--- config.mk ---
export PLATFORM = asap7
export DESIGN_NAME = ldst_issue_ctrl
export DESIGN_NICKNAME = d
export VERILOG_FILES = /design/src/rtl/ldst_issue_ctrl.sv
export SDC_FILE = /design/constraint.sdc
export NUM_CORES = 1
export LEC_CHECK = 0
export ABC_CLOCK_PERIOD_IN_PS = 983
export BUFFER_PORTS_ARGS = -buffer_cell BUFx2_ASAP7_75t_R
export CAP_MARGIN = 20
export CORE_MARGIN = 1
export CORE_UTILIZATION = 59
export CORNER = WC
export DETAILED_ROUTE_END_ITERATION = 10
export GPL_TIMING_DRIVEN = 0
export PLACE_DENSITY = 0.83
export SYNTH_ARGS = -nofsm -noshare
export SYNTH_HDL_FRONTEND = slang
export SYNTH_SLANG_ARGS = --single-unit
--- constraint.sdc ---
# times in ps, capacitances in fF
create_clock -name clk -period 983 [get_ports clk]
set_clock_uncertainty 5 [all_clocks]
set_input_delay 196.6 -clock clk [delete_from_list [all_inputs] [get_ports clk]]
set_output_delay 196.6 -clock clk [all_outputs]
set_load 5 [all_outputs]
--- src/rtl/ldst_issue_ctrl.sv ---
// ldst_issue_ctrl: in-order load/store issue controller between dispatch
// and the data cache. Ops are buffered in a DEPTH-entry FIFO, issued one
// at a time over a valid/ready request port, and completed to the ROB by
// tag. A single load may be outstanding; flush kills queued and in-flight
// work and drains the orphaned load response.
// Optional build macro: LDST_MISALIGN_TRAP_EN traps misaligned H/W ops at
// the queue head instead of sending them to the D$.
module ldst_issue_ctrl #(
    parameter int XLEN  = 32,
    parameter int DEPTH = 4,
    parameter int TAG_W = 6
) (
    input  logic             clk,
    input  logic             rst,
    input  logic             in_valid,
    output logic             in_ready,
    input  logic [4:0]       in_opcode,
    input  logic [3:0]       in_ld_st_type,
    input  logic [XLEN-1:0]  in_rs1,
    input  logic [XLEN-1:0]  in_rs2,
    input  logic [TAG_W-1:0] in_tag,
    input  logic             flush,
    output logic             dc_req_valid,
    input  logic             dc_req_ready,
    output logic             dc_req_store,
    output logic [XLEN-1:0]  dc_req_addr,
    output logic [XLEN-1:0]  dc_req_data,
    output logic [1:0]       dc_req_size,
    output logic             dc_req_sext,
    output logic [TAG_W-1:0] dc_req_tag,
    input  logic             dc_resp_valid,
    input  logic [TAG_W-1:0] dc_resp_tag,
    input  logic [XLEN-1:0]  dc_resp_data,
    output logic             cmp_valid,
    output logic [TAG_W-1:0] cmp_tag,
    output logic [XLEN-1:0]  cmp_data,
    output logic             cmp_store,
    output logic             cmp_exc,
    output logic             busy
);

    localparam int PTR_W = $clog2(DEPTH);
    localparam int CNT_W = PTR_W + 1;
    // Entry layout: {store, sext, size[1:0], tag, addr, data}
    localparam int ENT_W = 4 + TAG_W + 2 * XLEN;

    localparam logic [1:0] IDLE  = 2'd0;
    localparam logic [1:0] WAIT  = 2'd1;
    localparam logic [1:0] DRAIN = 2'd2;

    logic [ENT_W-1:0] mem [DEPTH];
    logic [PTR_W-1:0] rd_ptr_reg, wr_ptr_reg;
    logic [CNT_W-1:0] count_reg;
    logic [1:0]       state_reg;
    logic [TAG_W-1:0] ld_tag_reg;

    logic             cmp_valid_reg, cmp_store_reg, cmp_exc_reg;
    logic [TAG_W-1:0] cmp_tag_reg;
    logic [XLEN-1:0]  cmp_data_reg;

    logic             in_store, in_sext;
    logic [1:0]       in_size;
    logic [ENT_W-1:0] in_entry, head_entry;
    logic             head_store, head_sext, head_mis;
    logic [1:0]       head_size;
    logic [TAG_W-1:0] head_tag;
    logic [XLEN-1:0]  head_addr, head_data;
    logic             head_avail, issue_fire, trap_fire, push, pop, resp_match;
    logic             unused_bits;

    // Decode at enqueue so the head only carries what the D$ needs;
    // the illegal size encoding 3 is folded into a word access.
    assign in_store = in_opcode[3];
    assign in_sext  = ~in_ld_st_type[2];
    assign in_size  = (in_ld_st_type[1:0] == 2'd3) ? 2'd2 : in_ld_st_type[1:0];
    assign in_entry = {in_store, in_sext, in_size, in_tag, in_rs1, in_rs2};
    assign unused_bits = ^{in_opcode[4], in_opcode[2:0], in_ld_st_type[3]};

    assign head_entry = mem[rd_ptr_reg];
    assign {head_store, head_sext, head_size, head_tag, head_addr, head_data} = head_entry;

`ifdef LDST_MISALIGN_TRAP_EN
    assign head_mis = ((head_size == 2'd1) && head_addr[0]) ||
                      ((head_size == 2'd2) && (head_addr[1:0] != 2'b00));
`else
    assign head_mis = 1'b0;
`endif

    assign head_avail = (state_reg == IDLE) && (count_reg != '0);
    assign in_ready   = (count_reg < CNT_W'(DEPTH)) && (state_reg != DRAIN);
    assign push       = in_valid && in_ready && !flush;

    assign dc_req_valid = head_avail && !head_mis;
    assign dc_req_store = head_store;
    assign dc_req_addr  = head_addr;
    assign dc_req_data  = head_data;
    assign dc_req_size  = head_size;
    assign dc_req_sext  = head_sext;
    assign dc_req_tag   = head_tag;

    assign issue_fire = dc_req_valid && dc_req_ready;
    assign trap_fire  = head_avail && head_mis;
    assign pop        = (issue_fire || trap_fire) && !flush;
    assign resp_match = dc_resp_valid && (dc_resp_tag == ld_tag_reg);

    assign busy      = (count_reg != '0) || (state_reg != IDLE);
    assign cmp_valid = cmp_valid_reg;
    assign cmp_tag   = cmp_tag_reg;
    assign cmp_data  = cmp_data_reg;
    assign cmp_store = cmp_store_reg;
    assign cmp_exc   = cmp_exc_reg;

    // Queue storage: write-only on push, no reset needed for payload.
    always_ff @(posedge clk) begin
        if (push)
            mem[wr_ptr_reg] <= in_entry;
    end

    // Queue pointers and occupancy; flush empties the queue outright.
    always_ff @(posedge clk or negedge rst) begin
        if (!rst) begin
            rd_ptr_reg <= '0;
            wr_ptr_reg <= '0;
            count_reg  <= '0;
        end else if (flush) begin
            rd_ptr_reg <= '0;
            wr_ptr_reg <= '0;
            count_reg  <= '0;
        end else begin
            if (push)
                wr_ptr_reg <= wr_ptr_reg + PTR_W'(1);
            if (pop)
                rd_ptr_reg <= rd_ptr_reg + PTR_W'(1);
            count_reg <= count_reg + CNT_W'(push) - CNT_W'(pop);
        end
    end

    // Issue FSM and registered completion outputs (cleared every idle cycle).
    always_ff @(posedge clk or negedge rst) begin
        if (!rst) begin
            state_reg     <= IDLE;
            ld_tag_reg    <= '0;
            cmp_valid_reg <= 1'b0;
            cmp_tag_reg   <= '0;
            cmp_data_reg  <= '0;
            cmp_store_reg <= 1'b0;
            cmp_exc_reg   <= 1'b0;
        end else begin
            cmp_valid_reg <= 1'b0;
            cmp_tag_reg   <= '0;
            cmp_data_reg  <= '0;
            cmp_store_reg <= 1'b0;
            cmp_exc_reg   <= 1'b0;
            if (flush) begin
                // No completions in a flush cycle; an orphaned load must drain.
                case (state_reg)
                    WAIT, DRAIN: state_reg <= resp_match ? IDLE : DRAIN;
                    default: begin
                        if (issue_fire && !head_store) begin
                            ld_tag_reg <= head_tag;
                            state_reg  <= DRAIN;
                        end
                    end
                endcase
            end else begin
                case (state_reg)
                    IDLE: begin
                        if (trap_fire) begin
                            cmp_valid_reg <= 1'b1;
                            cmp_tag_reg   <= head_tag;
                            cmp_store_reg <= head_store;
                            cmp_exc_reg   <= 1'b1;
                        end else if (issue_fire) begin
                            if (head_store) begin
                                cmp_valid_reg <= 1'b1;
                                cmp_tag_reg   <= head_tag;
                                cmp_store_reg <= 1'b1;
                            end else begin
                                ld_tag_reg <= head_tag;
                                state_reg  <= WAIT;
                            end
                        end
                    end
                    WAIT: begin
                        if (resp_match) begin
                            cmp_valid_reg <= 1'b1;
                            cmp_tag_reg   <= ld_tag_reg;
                            cmp_data_reg  <= dc_resp_data;
                            state_reg     <= IDLE;
                        end
                    end
                    DRAIN: begin
                        if (resp_match)
                            state_reg <= IDLE;
                    end
                    default: state_reg <= IDLE;
                endcase
            end
        end
    end

endmodule

### Yosys cells after proc, flatten, opt, wreduce, memory -nomap -nowiden

Memories as Yosys holds them, arrays and structs flattened.
Index checks and enable logic that the tools add are counted.

| cells by class | value |
|---|---|
| add/sub/neg operators | 4 |
| order comparisons | 1 |
| eq/ne operators | 12 |
| muxes and demuxes | 37 |
| bitwise gates (word level) | 1 |
| reduce and logical (&&, ||, !) cells | 21 |

Operators with widths:

| kind | number |
|---|---|
| $mux 32 | 3 |
| $mux 6 | 10 |
| $mux 2 | 12 |
| $pmux 6 s2 | 1 |
| $reduce_bool 2->1 | 5 |
| $logic_and 1x1->1 | 8 |
| $mux 1 | 8 |
| $eq 6x6->1 | 1 |
| $ne 2x2->1 const B | 3 |
| $ne 3x3->1 const B | 2 |
| $reduce_and 5->1 | 1 |
| $add 2x1->2 const B | 2 |
| $eq 2x2->1 const B | 2 |
| $pmux 2 s2 | 1 |
| $reduce_and 4->1 | 1 |
| $add 3x1->3 | 1 |
| $lt 3x3->1 const B | 1 |
| $mux 3 | 1 |
| $ne 3x1->1 const B | 1 |
| $ne 3x2->1 const B | 1 |
| $reduce_bool 3->1 | 1 |
| $sub 3x1->3 | 1 |
| $eq 2x1->1 const B | 1 |
| $logic_not 1->1 | 2 |
| other kinds (6) | 6 |

| word-level totals | value |
|---|---|
| flip-flop bits (word level) | 55 |
| bits in writable memories | 296 |
| input port bits | 123 |
| output and inout port bits | 118 |
| word-level logic and storage cells | 86 |
| memories | 1 |

Memories:

| name | depth | width | read ports | clocked after Yosys merged registers in | wr ports | line | RTL |
|---|---|---|---|---|---|---|---|
| mem | 4 | 74 | 1 | 0 | 1 | 51 | `logic [ENT_W-1:0] mem [DEPTH];` |

### Longest topological paths before layout

Gate-level depths: netlist (run 1).

| depth | value |
|---|---|
| word-level depth | 7 |
| mapped depth | 8 |
| depth with buffers taken out | 7 |

### Worst setup path before layout (run 1)

OpenSTA, ideal clock, no wires.

| timing path | value |
|---|---|
| path type | flip-flop to output port |
| from | reg rd_ptr_reg[1] |
| to | out dc_req_addr[17] |
| data arrival time | 382.4 ps |
| setup slack | 399.0 ps |
| cell stages (with the launch flop) | 8 |
| buffers on the path | 4 |
| path through | DFFASRHQNx1 > BUFx3 > BUFx2 > BUFx3 > BUFx3 > NAND2x1 > OA211x2 > AO21x1 |

| between the ends | value |
|---|---|
| cells in the longest elaborated chain, start to end | 1 |

RTL lines:

| element | line | RTL |
|---|---|---|
| start, declared | 52 | `logic [PTR_W-1:0] rd_ptr_reg, wr_ptr_reg;` |
| start signal, assigned | 133 | `rd_ptr_reg <= rd_ptr_reg + PTR_W'(1);` |
| $mem_v2 4x74 | - |  |
| end, declared | 26 | `output logic [XLEN-1:0] dc_req_addr,` |

Every way passes these cells.

### Final worst setup path (run 1)

| timing path | value |
|---|---|
| from | reg rd_ptr_reg[1] |
| to | out dc_req_sext |

| between the ends | value |
|---|---|
| cells in the longest elaborated chain, start to end | 1 |

RTL lines:

| element | line | RTL |
|---|---|---|
| $mem_v2 4x74 | - |  |
| end, declared | 29 | `output logic dc_req_sext,` |

Every way passes these cells.

==> results of run 1 <==
critical path: stages, from the launching register on:
cell         delay [ps]
DFFASRHQNx1          81
BUFx3                44
BUFx2                57
BUFx3                59
BUFx2                72
NOR2x1               35
AO21x1               37
AO21x1               35
BUFx2                44
placed cells by master, fill, tap and decap left out, drive strengths merged:
cell       count
DFFASRHQN     55
OA21          13
OR3            5
TIELO          1
OAI21          1
NAND2         85
OA211         76
AO22           8
NAND3          1
AO31           1
TIEHI         55
OR4            4
AO21         436
AO211          1
MAJ            1
NOR2         226
AND4           5
FA             1
XNOR2          6
AND2         180
NOR3           1
BUF          430
XOR2           1
OR2           10
AND3           5
AO221          1
INV          216
DFFHQN       296
cells by family after synthesis:
logic type | after synthesis
AND/OR/NAND/NOR | 522
flip-flops | 351
adder cells (fa/ha/maj) | 2
buffers and inverters | 339
AO/OA/AOI/OAI | 537
other | 2
XOR/XNOR | 7
per-stage QoR:
step	cell area, sq um	power, mW	hold slack, ps	utilization, %	std cells
2_1_floorplan	231	1.10	89.2	-	1814
3_3_place_gp	252	1.21	90.8	66.1	2191
3_5_place_dp	252	1.22	91.1	66.2	2192
4_1_cts	262	1.47	53.9	68.9	2265
5_1_grt	262	1.52	50.3	68.9	2265
6_report	262	1.47	56.3	68.9	2265
routing by layer:
metal	part of all wire, %	up-vias	GRT usage, %
M6	0	0	0
M4	12	211	3.05
M2	37	8558	29.1
M3	48	1097	25.3
M5	4.2	0	3.45
M1	-	6227	-
M7	0	-	0
path summary, 6_finish.rpt:
check                                    end              from  slack [ps]
worst max-delay path             dc_req_sext     rd_ptr_reg[1]         165
worst min register to register    mem[3][68]        mem[3][68]          92
max in group asynchronous       cmp_data[23]               rst         803
min in group clk                cmp_data[30]  dc_resp_data[30]          75
worst max register to register  count_reg[2]      count_reg[0]         484
worst min-delay path              cmp_tag[4]               rst          56
report_power, final:
group / leakage [nW] / internal, mW / total (mW) / switching [mW]
Clock: 179 / 0.143 / 0.258 / 0.115
Combinational: 2330 / 0.284 / 0.578 / 0.292
Sequential: 991 / 0.554 / 0.633 / 0.0783
Total: 3500 / 0.980 / 1.47 / 0.485
cell type report:
type	instances	area share [%]
Sequential cell	351	40.8
Multi-Input combinational cell	1068	37.5
Timing Repair Buffer	234	6.60
Buffer	129	5.18
Clock buffer	67	3.68
Inverter	210	3.51
Tap cell	144	1.60
Tie cell	56	0.933
Clock inverter	6	0.156
==> flow_metrics.env, run 1 <==
export IMPL_outcome="finished, final reports clean"
export IMPL_die_height_um=21.7
export IMPL_drc=0
export IMPL_first_global_vias=15200
export IMPL_yosysTopAreaCellShare_pct=37.8
export IMPL_setup_viol=0
export IMPL_synth_cells_most_frequent="AO21x1 (424), DFFHQNx1 (296), NOR2x1 (225), INVx1 (209), AND2x2 (170)"
export IMPL_setup_worst_path_start_class="register"
export IMPL_maxClockFrequency_mhz=1220
export IMPL_synth_simple_gate_area_share_pct=20.4
export IMPL_synth_ff_type="DFFHQNx1"
export IMPL_worst_hold_path_type="in -> async"
export IMPL_post_synth_instance_area_sq_um=228
export IMPL_postCtsHoldBufs=0
export IMPL_place_ws_ps=322
export IMPL_static_leakage_power_nw=3500
export IMPL_area_used_by_multi_input_combinational_logic_sq_um=98.5
export IMPL_drtIter0Drc=237
export IMPL_numPortBuffers=233
export IMPL_layout_drive_gt1_share_pct=35.1
export IMPL_max_cap_violations=0
export IMPL_tritoncts_clock_tree="built"
export IMPL_initial_utilization_pct=60.0
export IMPL_r2r_cells=7
export IMPL_synth_top_area_cell="DFFHQNx1"
export IMPL_synth_seq_cells=351
export IMPL_cts_repair_resize_count=0
export IMPL_design_final_nets=2217
export IMPL_floorplan_core_area_sq_um=381
export IMPL_htreeDepth=2
export IMPL_post_synth_top_count_cell="AO21x1"
export IMPL_synthTopCellsByArea="DFFHQNx1 (38%), AO21x1 (16%), DFFASRHQNx1 (9.1%), NOR2x1 (8.6%), AND2x2 (6.5%)"
export IMPL_grt_first_pass_wirelength_um=7730
export IMPL_synth_compound_area_share_pct=22.0
export IMPL_finalWirelength_um=4940
export IMPL_detail_route_wirelength_m2_um=1800
export IMPL_max_slew_margin_rel_pct=60.4
export IMPL_total_vias_in_the_final_route=16100
export IMPL_route_m3_wl_um=2350
export IMPL_avgRoutedWirePerCell_um=2.18
export IMPL_vias_cell=7.11
export IMPL_floorplan_die_area_sq_um=470
export IMPL_num_rows=72
export IMPL_ctsRootBufferMaster="BUFx4"
export IMPL_place_hpwl_um=3540
export IMPL_area_sequential_sq_um=107
export IMPL_slew_of_the_pin_with_the_lowest_slew_margin_ps=127
export IMPL_timing_setup_tns_ps=0
export IMPL_insertion_delay_ps=144
export IMPL_cts_repair_timing_setup_buffer_count=0
export IMPL_grt_max_degree=32
export IMPL_grt_overflow=0
export IMPL_synth_xor_xnor_area_share_pct=0.498
export IMPL_clk_transition_reported_paths_ps=24
export IMPL_crit_path_max_fo=10
export IMPL_ctsLongestPathBuffers=3
export IMPL_synthesis_area_per_instance_sq_um=0.130
export IMPL_boundaryPins=241
export IMPL_drt_pass1_iter_count=4
export IMPL_setup_ws_ps=165
export IMPL_area_delta_synth_final_pct=14.9
export IMPL_route_antenna_remaining_nets=0
export IMPL_fill_cells=2042
export IMPL_synth_comb_area_leader="compound AO/OA/AOI/OAI gates"
export IMPL_final_max_slew_violation_count=0
export IMPL_worst_endpoint_required_ps=781
export IMPL_setup_cp_type="reg -> out"
export IMPL_finalCritPeriodShare_pct=83.2
export IMPL_rsz_0062_raised_after_global_routing="false"
export IMPL_total_clock_buffers_created_by_cts=43
export IMPL_synth_adder_area_share_pct=0.147
export IMPL_synth_unique_cells=39
export IMPL_gr_util_all_layers_pct=12.5
export IMPL_diodes=0
export IMPL_peak_supply_drop_uv=1740
export IMPL_largest_reg_flops=296
export IMPL_netlist_instances=1760
export IMPL_ys_warnings_count=1
export IMPL_min_period_ps=818
export IMPL_wl_m4_um=572
export IMPL_p_per_cell_area_nw_per_um2=5600
export IMPL_async_flop_share_pct=15.7
export IMPL_die_x_extent_um=21.7
export IMPL_signal_arrival_time_at_the_worst_endpoint_ps=616
export IMPL_cts_num_sinks=351
export IMPL_gp_routability_congestion=0.571
export IMPL_timing_critical_path_to_type="primary output"
export IMPL_report_final_hold_viol_count=0
export IMPL_yosysSeqAreaShare_pct=46.9
No activity file was read; power rests on OpenSTA's default activity.
==> inputs of run 2 (changes only) <==
ABC_CLOCK_PERIOD_IN_PS = 669   (was 983)
CORE_UTILIZATION = 53   (was 59)
PLACE_DENSITY = 0.79   (was 0.83)
clock period = 669 ps   (was 983 ps; I/O delays follow)
==> run 2 against run 1 <==
Hold slack lost 42 ps. Wire length increased by 6.3%. Via count is 1.6% higher. Register-to-register slack worse by 310 ps. Combinational power increased by 57%. Power up 53%. Clock-buffer cell count increased by 8. Final cell count grew 3.0%. Critical path type unchanged. Highest routed layer unchanged.
==> flow_metrics.env, run 2 (synthesis gave the netlist of run 1 again) <==
export IMPL_signal_arrival_time_at_the_worst_endpoint_ps=518
export IMPL_gp_routability_congestion=0.572
export IMPL_setup_cp_type="reg -> out"
export IMPL_final_cell_count_no_fill=2333
export IMPL_r2r_slack_ps=175
export IMPL_finalWirelength_um=5250
export IMPL_ctsLongestPathBuffers=3
export IMPL_tritoncts_clock_tree="built"
export IMPL_grt_max_degree=30
export IMPL_worst_endpoint_required_ps=530
export IMPL_worst_r2r_startpoint="state_reg[1]"
export IMPL_grt_first_pass_wirelength_um=7930
export IMPL_boundaryPins=241
export IMPL_route_antenna_remaining_nets=0
export IMPL_setup_worst_path_start_class="register"
export IMPL_total_clock_buffers_created_by_cts=44
export IMPL_cts_num_sinks=351
export IMPL_total_vias_in_the_final_route=16300
export IMPL_max_cap_violations=0
export IMPL_outcome="finished, final reports clean"
export IMPL_min_period_ps=657
export IMPL_num_rows=76
export IMPL_design_power_total_mw=2.25
export IMPL_layout_drive_gt1_share_pct=37.2
export IMPL_timing_critical_path_to_type="primary output"
export IMPL_clk_transition_reported_paths_ps=22
export IMPL_static_leakage_power_nw=3890
export IMPL_max_slew_margin_rel_pct=55.8
export IMPL_floorplan_core_area_sq_um=426
export IMPL_die_height_um=22.8
export IMPL_first_global_vias=15500
export IMPL_worst_r2r_endpoint="mem[0][38]"
export IMPL_insertion_delay_ps=153
export IMPL_slew_of_the_pin_with_the_lowest_slew_margin_ps=141
export IMPL_floorplan_die_area_sq_um=518
export IMPL_place_detailed_instances=2200
export IMPL_crit_path_max_incr_delay_ps=94
export IMPL_place_hpwl_um=3620
export IMPL_largest_reg_flops=296
export IMPL_crit_chain="BUFx6f > BUFx12f > BUFx12f > BUFx6f > OA211x2 > AO21x1 > BUFx3"
export IMPL_timing_setup_tns_ps=0
export IMPL_area_delta_synth_final_pct=20.6
export IMPL_vias_cell=7.01
export IMPL_setup_ws_ps=11.9
export IMPL_final_max_slew_violation_count=0
export IMPL_peak_supply_drop_uv=4290
export IMPL_design_area_sq_um=276
export IMPL_report_final_hold_viol_count=0
export IMPL_finalCritPeriodShare_pct=98.2
export IMPL_final_cell_mix="AO21x1 (424), DFFHQNx1 (296), BUFx2 (257)"
export IMPL_die_x_extent_um=22.8
export IMPL_r2r_cells=6
export IMPL_crit_slowest_cell="DFFASRHQNx1"
export IMPL_initial_utilization_pct=53.7
export IMPL_grt_overflow=0
export IMPL_design_final_nets=2273
export IMPL_crit_path_max_fo=10
export IMPL_commonest_non_fill_non_tap_cell_in_the_layout="AO21x1"
export IMPL_drt_pass1_iter_count=4
export IMPL_drtIter0Drc=314
export IMPL_gr_util_all_layers_pct=12.0
export IMPL_numPortBuffers=233
export IMPL_p_per_cell_area_nw_per_um2=8180
export IMPL_diodes=0
export IMPL_rsz_0062_raised_after_global_routing="true"
export IMPL_worst_setup_path_startpoint="rd_ptr_reg[1]"
export IMPL_drc=0
export IMPL_htreeDepth=2
export IMPL_fill_cells=2151
export IMPL_worst_hold_path_type="in -> reg"
export IMPL_place_ws_ps=68.6
export IMPL_worstSetupEndpoint="dc_req_size[1]"
export IMPL_post_dp_area_sq_um=253
export IMPL_setup_viol=0
export IMPL_ctsRootBufferMaster="BUFx4"
export IMPL_avgRoutedWirePerCell_um=2.25
export IMPL_maxClockFrequency_mhz=1520
[run 2: what timing repair did]
item / CTS / global route
setup buffers: 6 / 8
resized for setup: 91 / 135
endpoints found under the hold margin: 38 / 23
endpoints found under the setup margin: 68 / 73
cloned: 1 / 7
hold buffers: 11 / 23
pin swaps: 0 / 0
[run 2: critical path, delay by kind of cell (launching register included)]
| kind | cells | cell delay [ps] |
|---|---|---|
| buf+inv | 5 | 180 |
| compound gates | 2 | 90 |
| flops | 1 | 94 |
[run 2: per-stage QoR]
stage / utilization [%] / hold slack, ps
CTS: 62.9 / 2.04
global placement: 59.3 / 91.0
floorplan: - / 89.2
detailed placement: 59.4 / 90.9
finish: 64.7 / 14.7
global route: 64.7 / -0.251
[run 2: worst min path at each step]
stage / slack, ps / depth (start not counted) / startpoint / end
2_1_floorplan: 89 / 2 / mem[3][10] / mem[3][10]
3_3_place_gp: 91 / 2 / mem[3][21] / mem[3][21]
3_5_place_dp: 91 / 2 / mem[3][51] / mem[3][51]
4_1_cts: 2 / 2 / dc_resp_data[14] / cmp_data[14]
5_1_grt: -0.3 / 2 / in_rs2[2] / mem[1][2]
6_report: 15 / 2 / in_tag[1] / mem[1][65]
[run 2: report_power, final]
part	internal, mW	switching, mW
Clock	0.241	0.172
Sequential	0.814	0.116
Combinational	0.466	0.441
[run 2: final cells by class]
class                           count  area, sq um  area share, %
Tie cell                           56         2.45          0.889
Sequential cell                   351          107           38.9
Buffer                            128         18.2           6.59
Inverter                          210         9.20           3.34
Clock buffer                       75         11.1           4.02
Timing Repair Buffer              290         24.0           8.73
Multi-Input combinational cell   1068         98.8           35.8
Tap cell                          152         4.43           1.61
Clock inverter                      3        0.219         0.0794
[run 2: layer usage]
metal | wire length (um) | up-vias | global-route usage [%]
M7 | 0 | - | 0
M6 | 0 | 0 | 0
M5 | 252 | 0 | 3.62
M4 | 577 | 234 | 3.57
M3 | 2530 | 1004 | 24.4
M2 | 1890 | 8764 | 27.2
M1 | - | 6343 | -
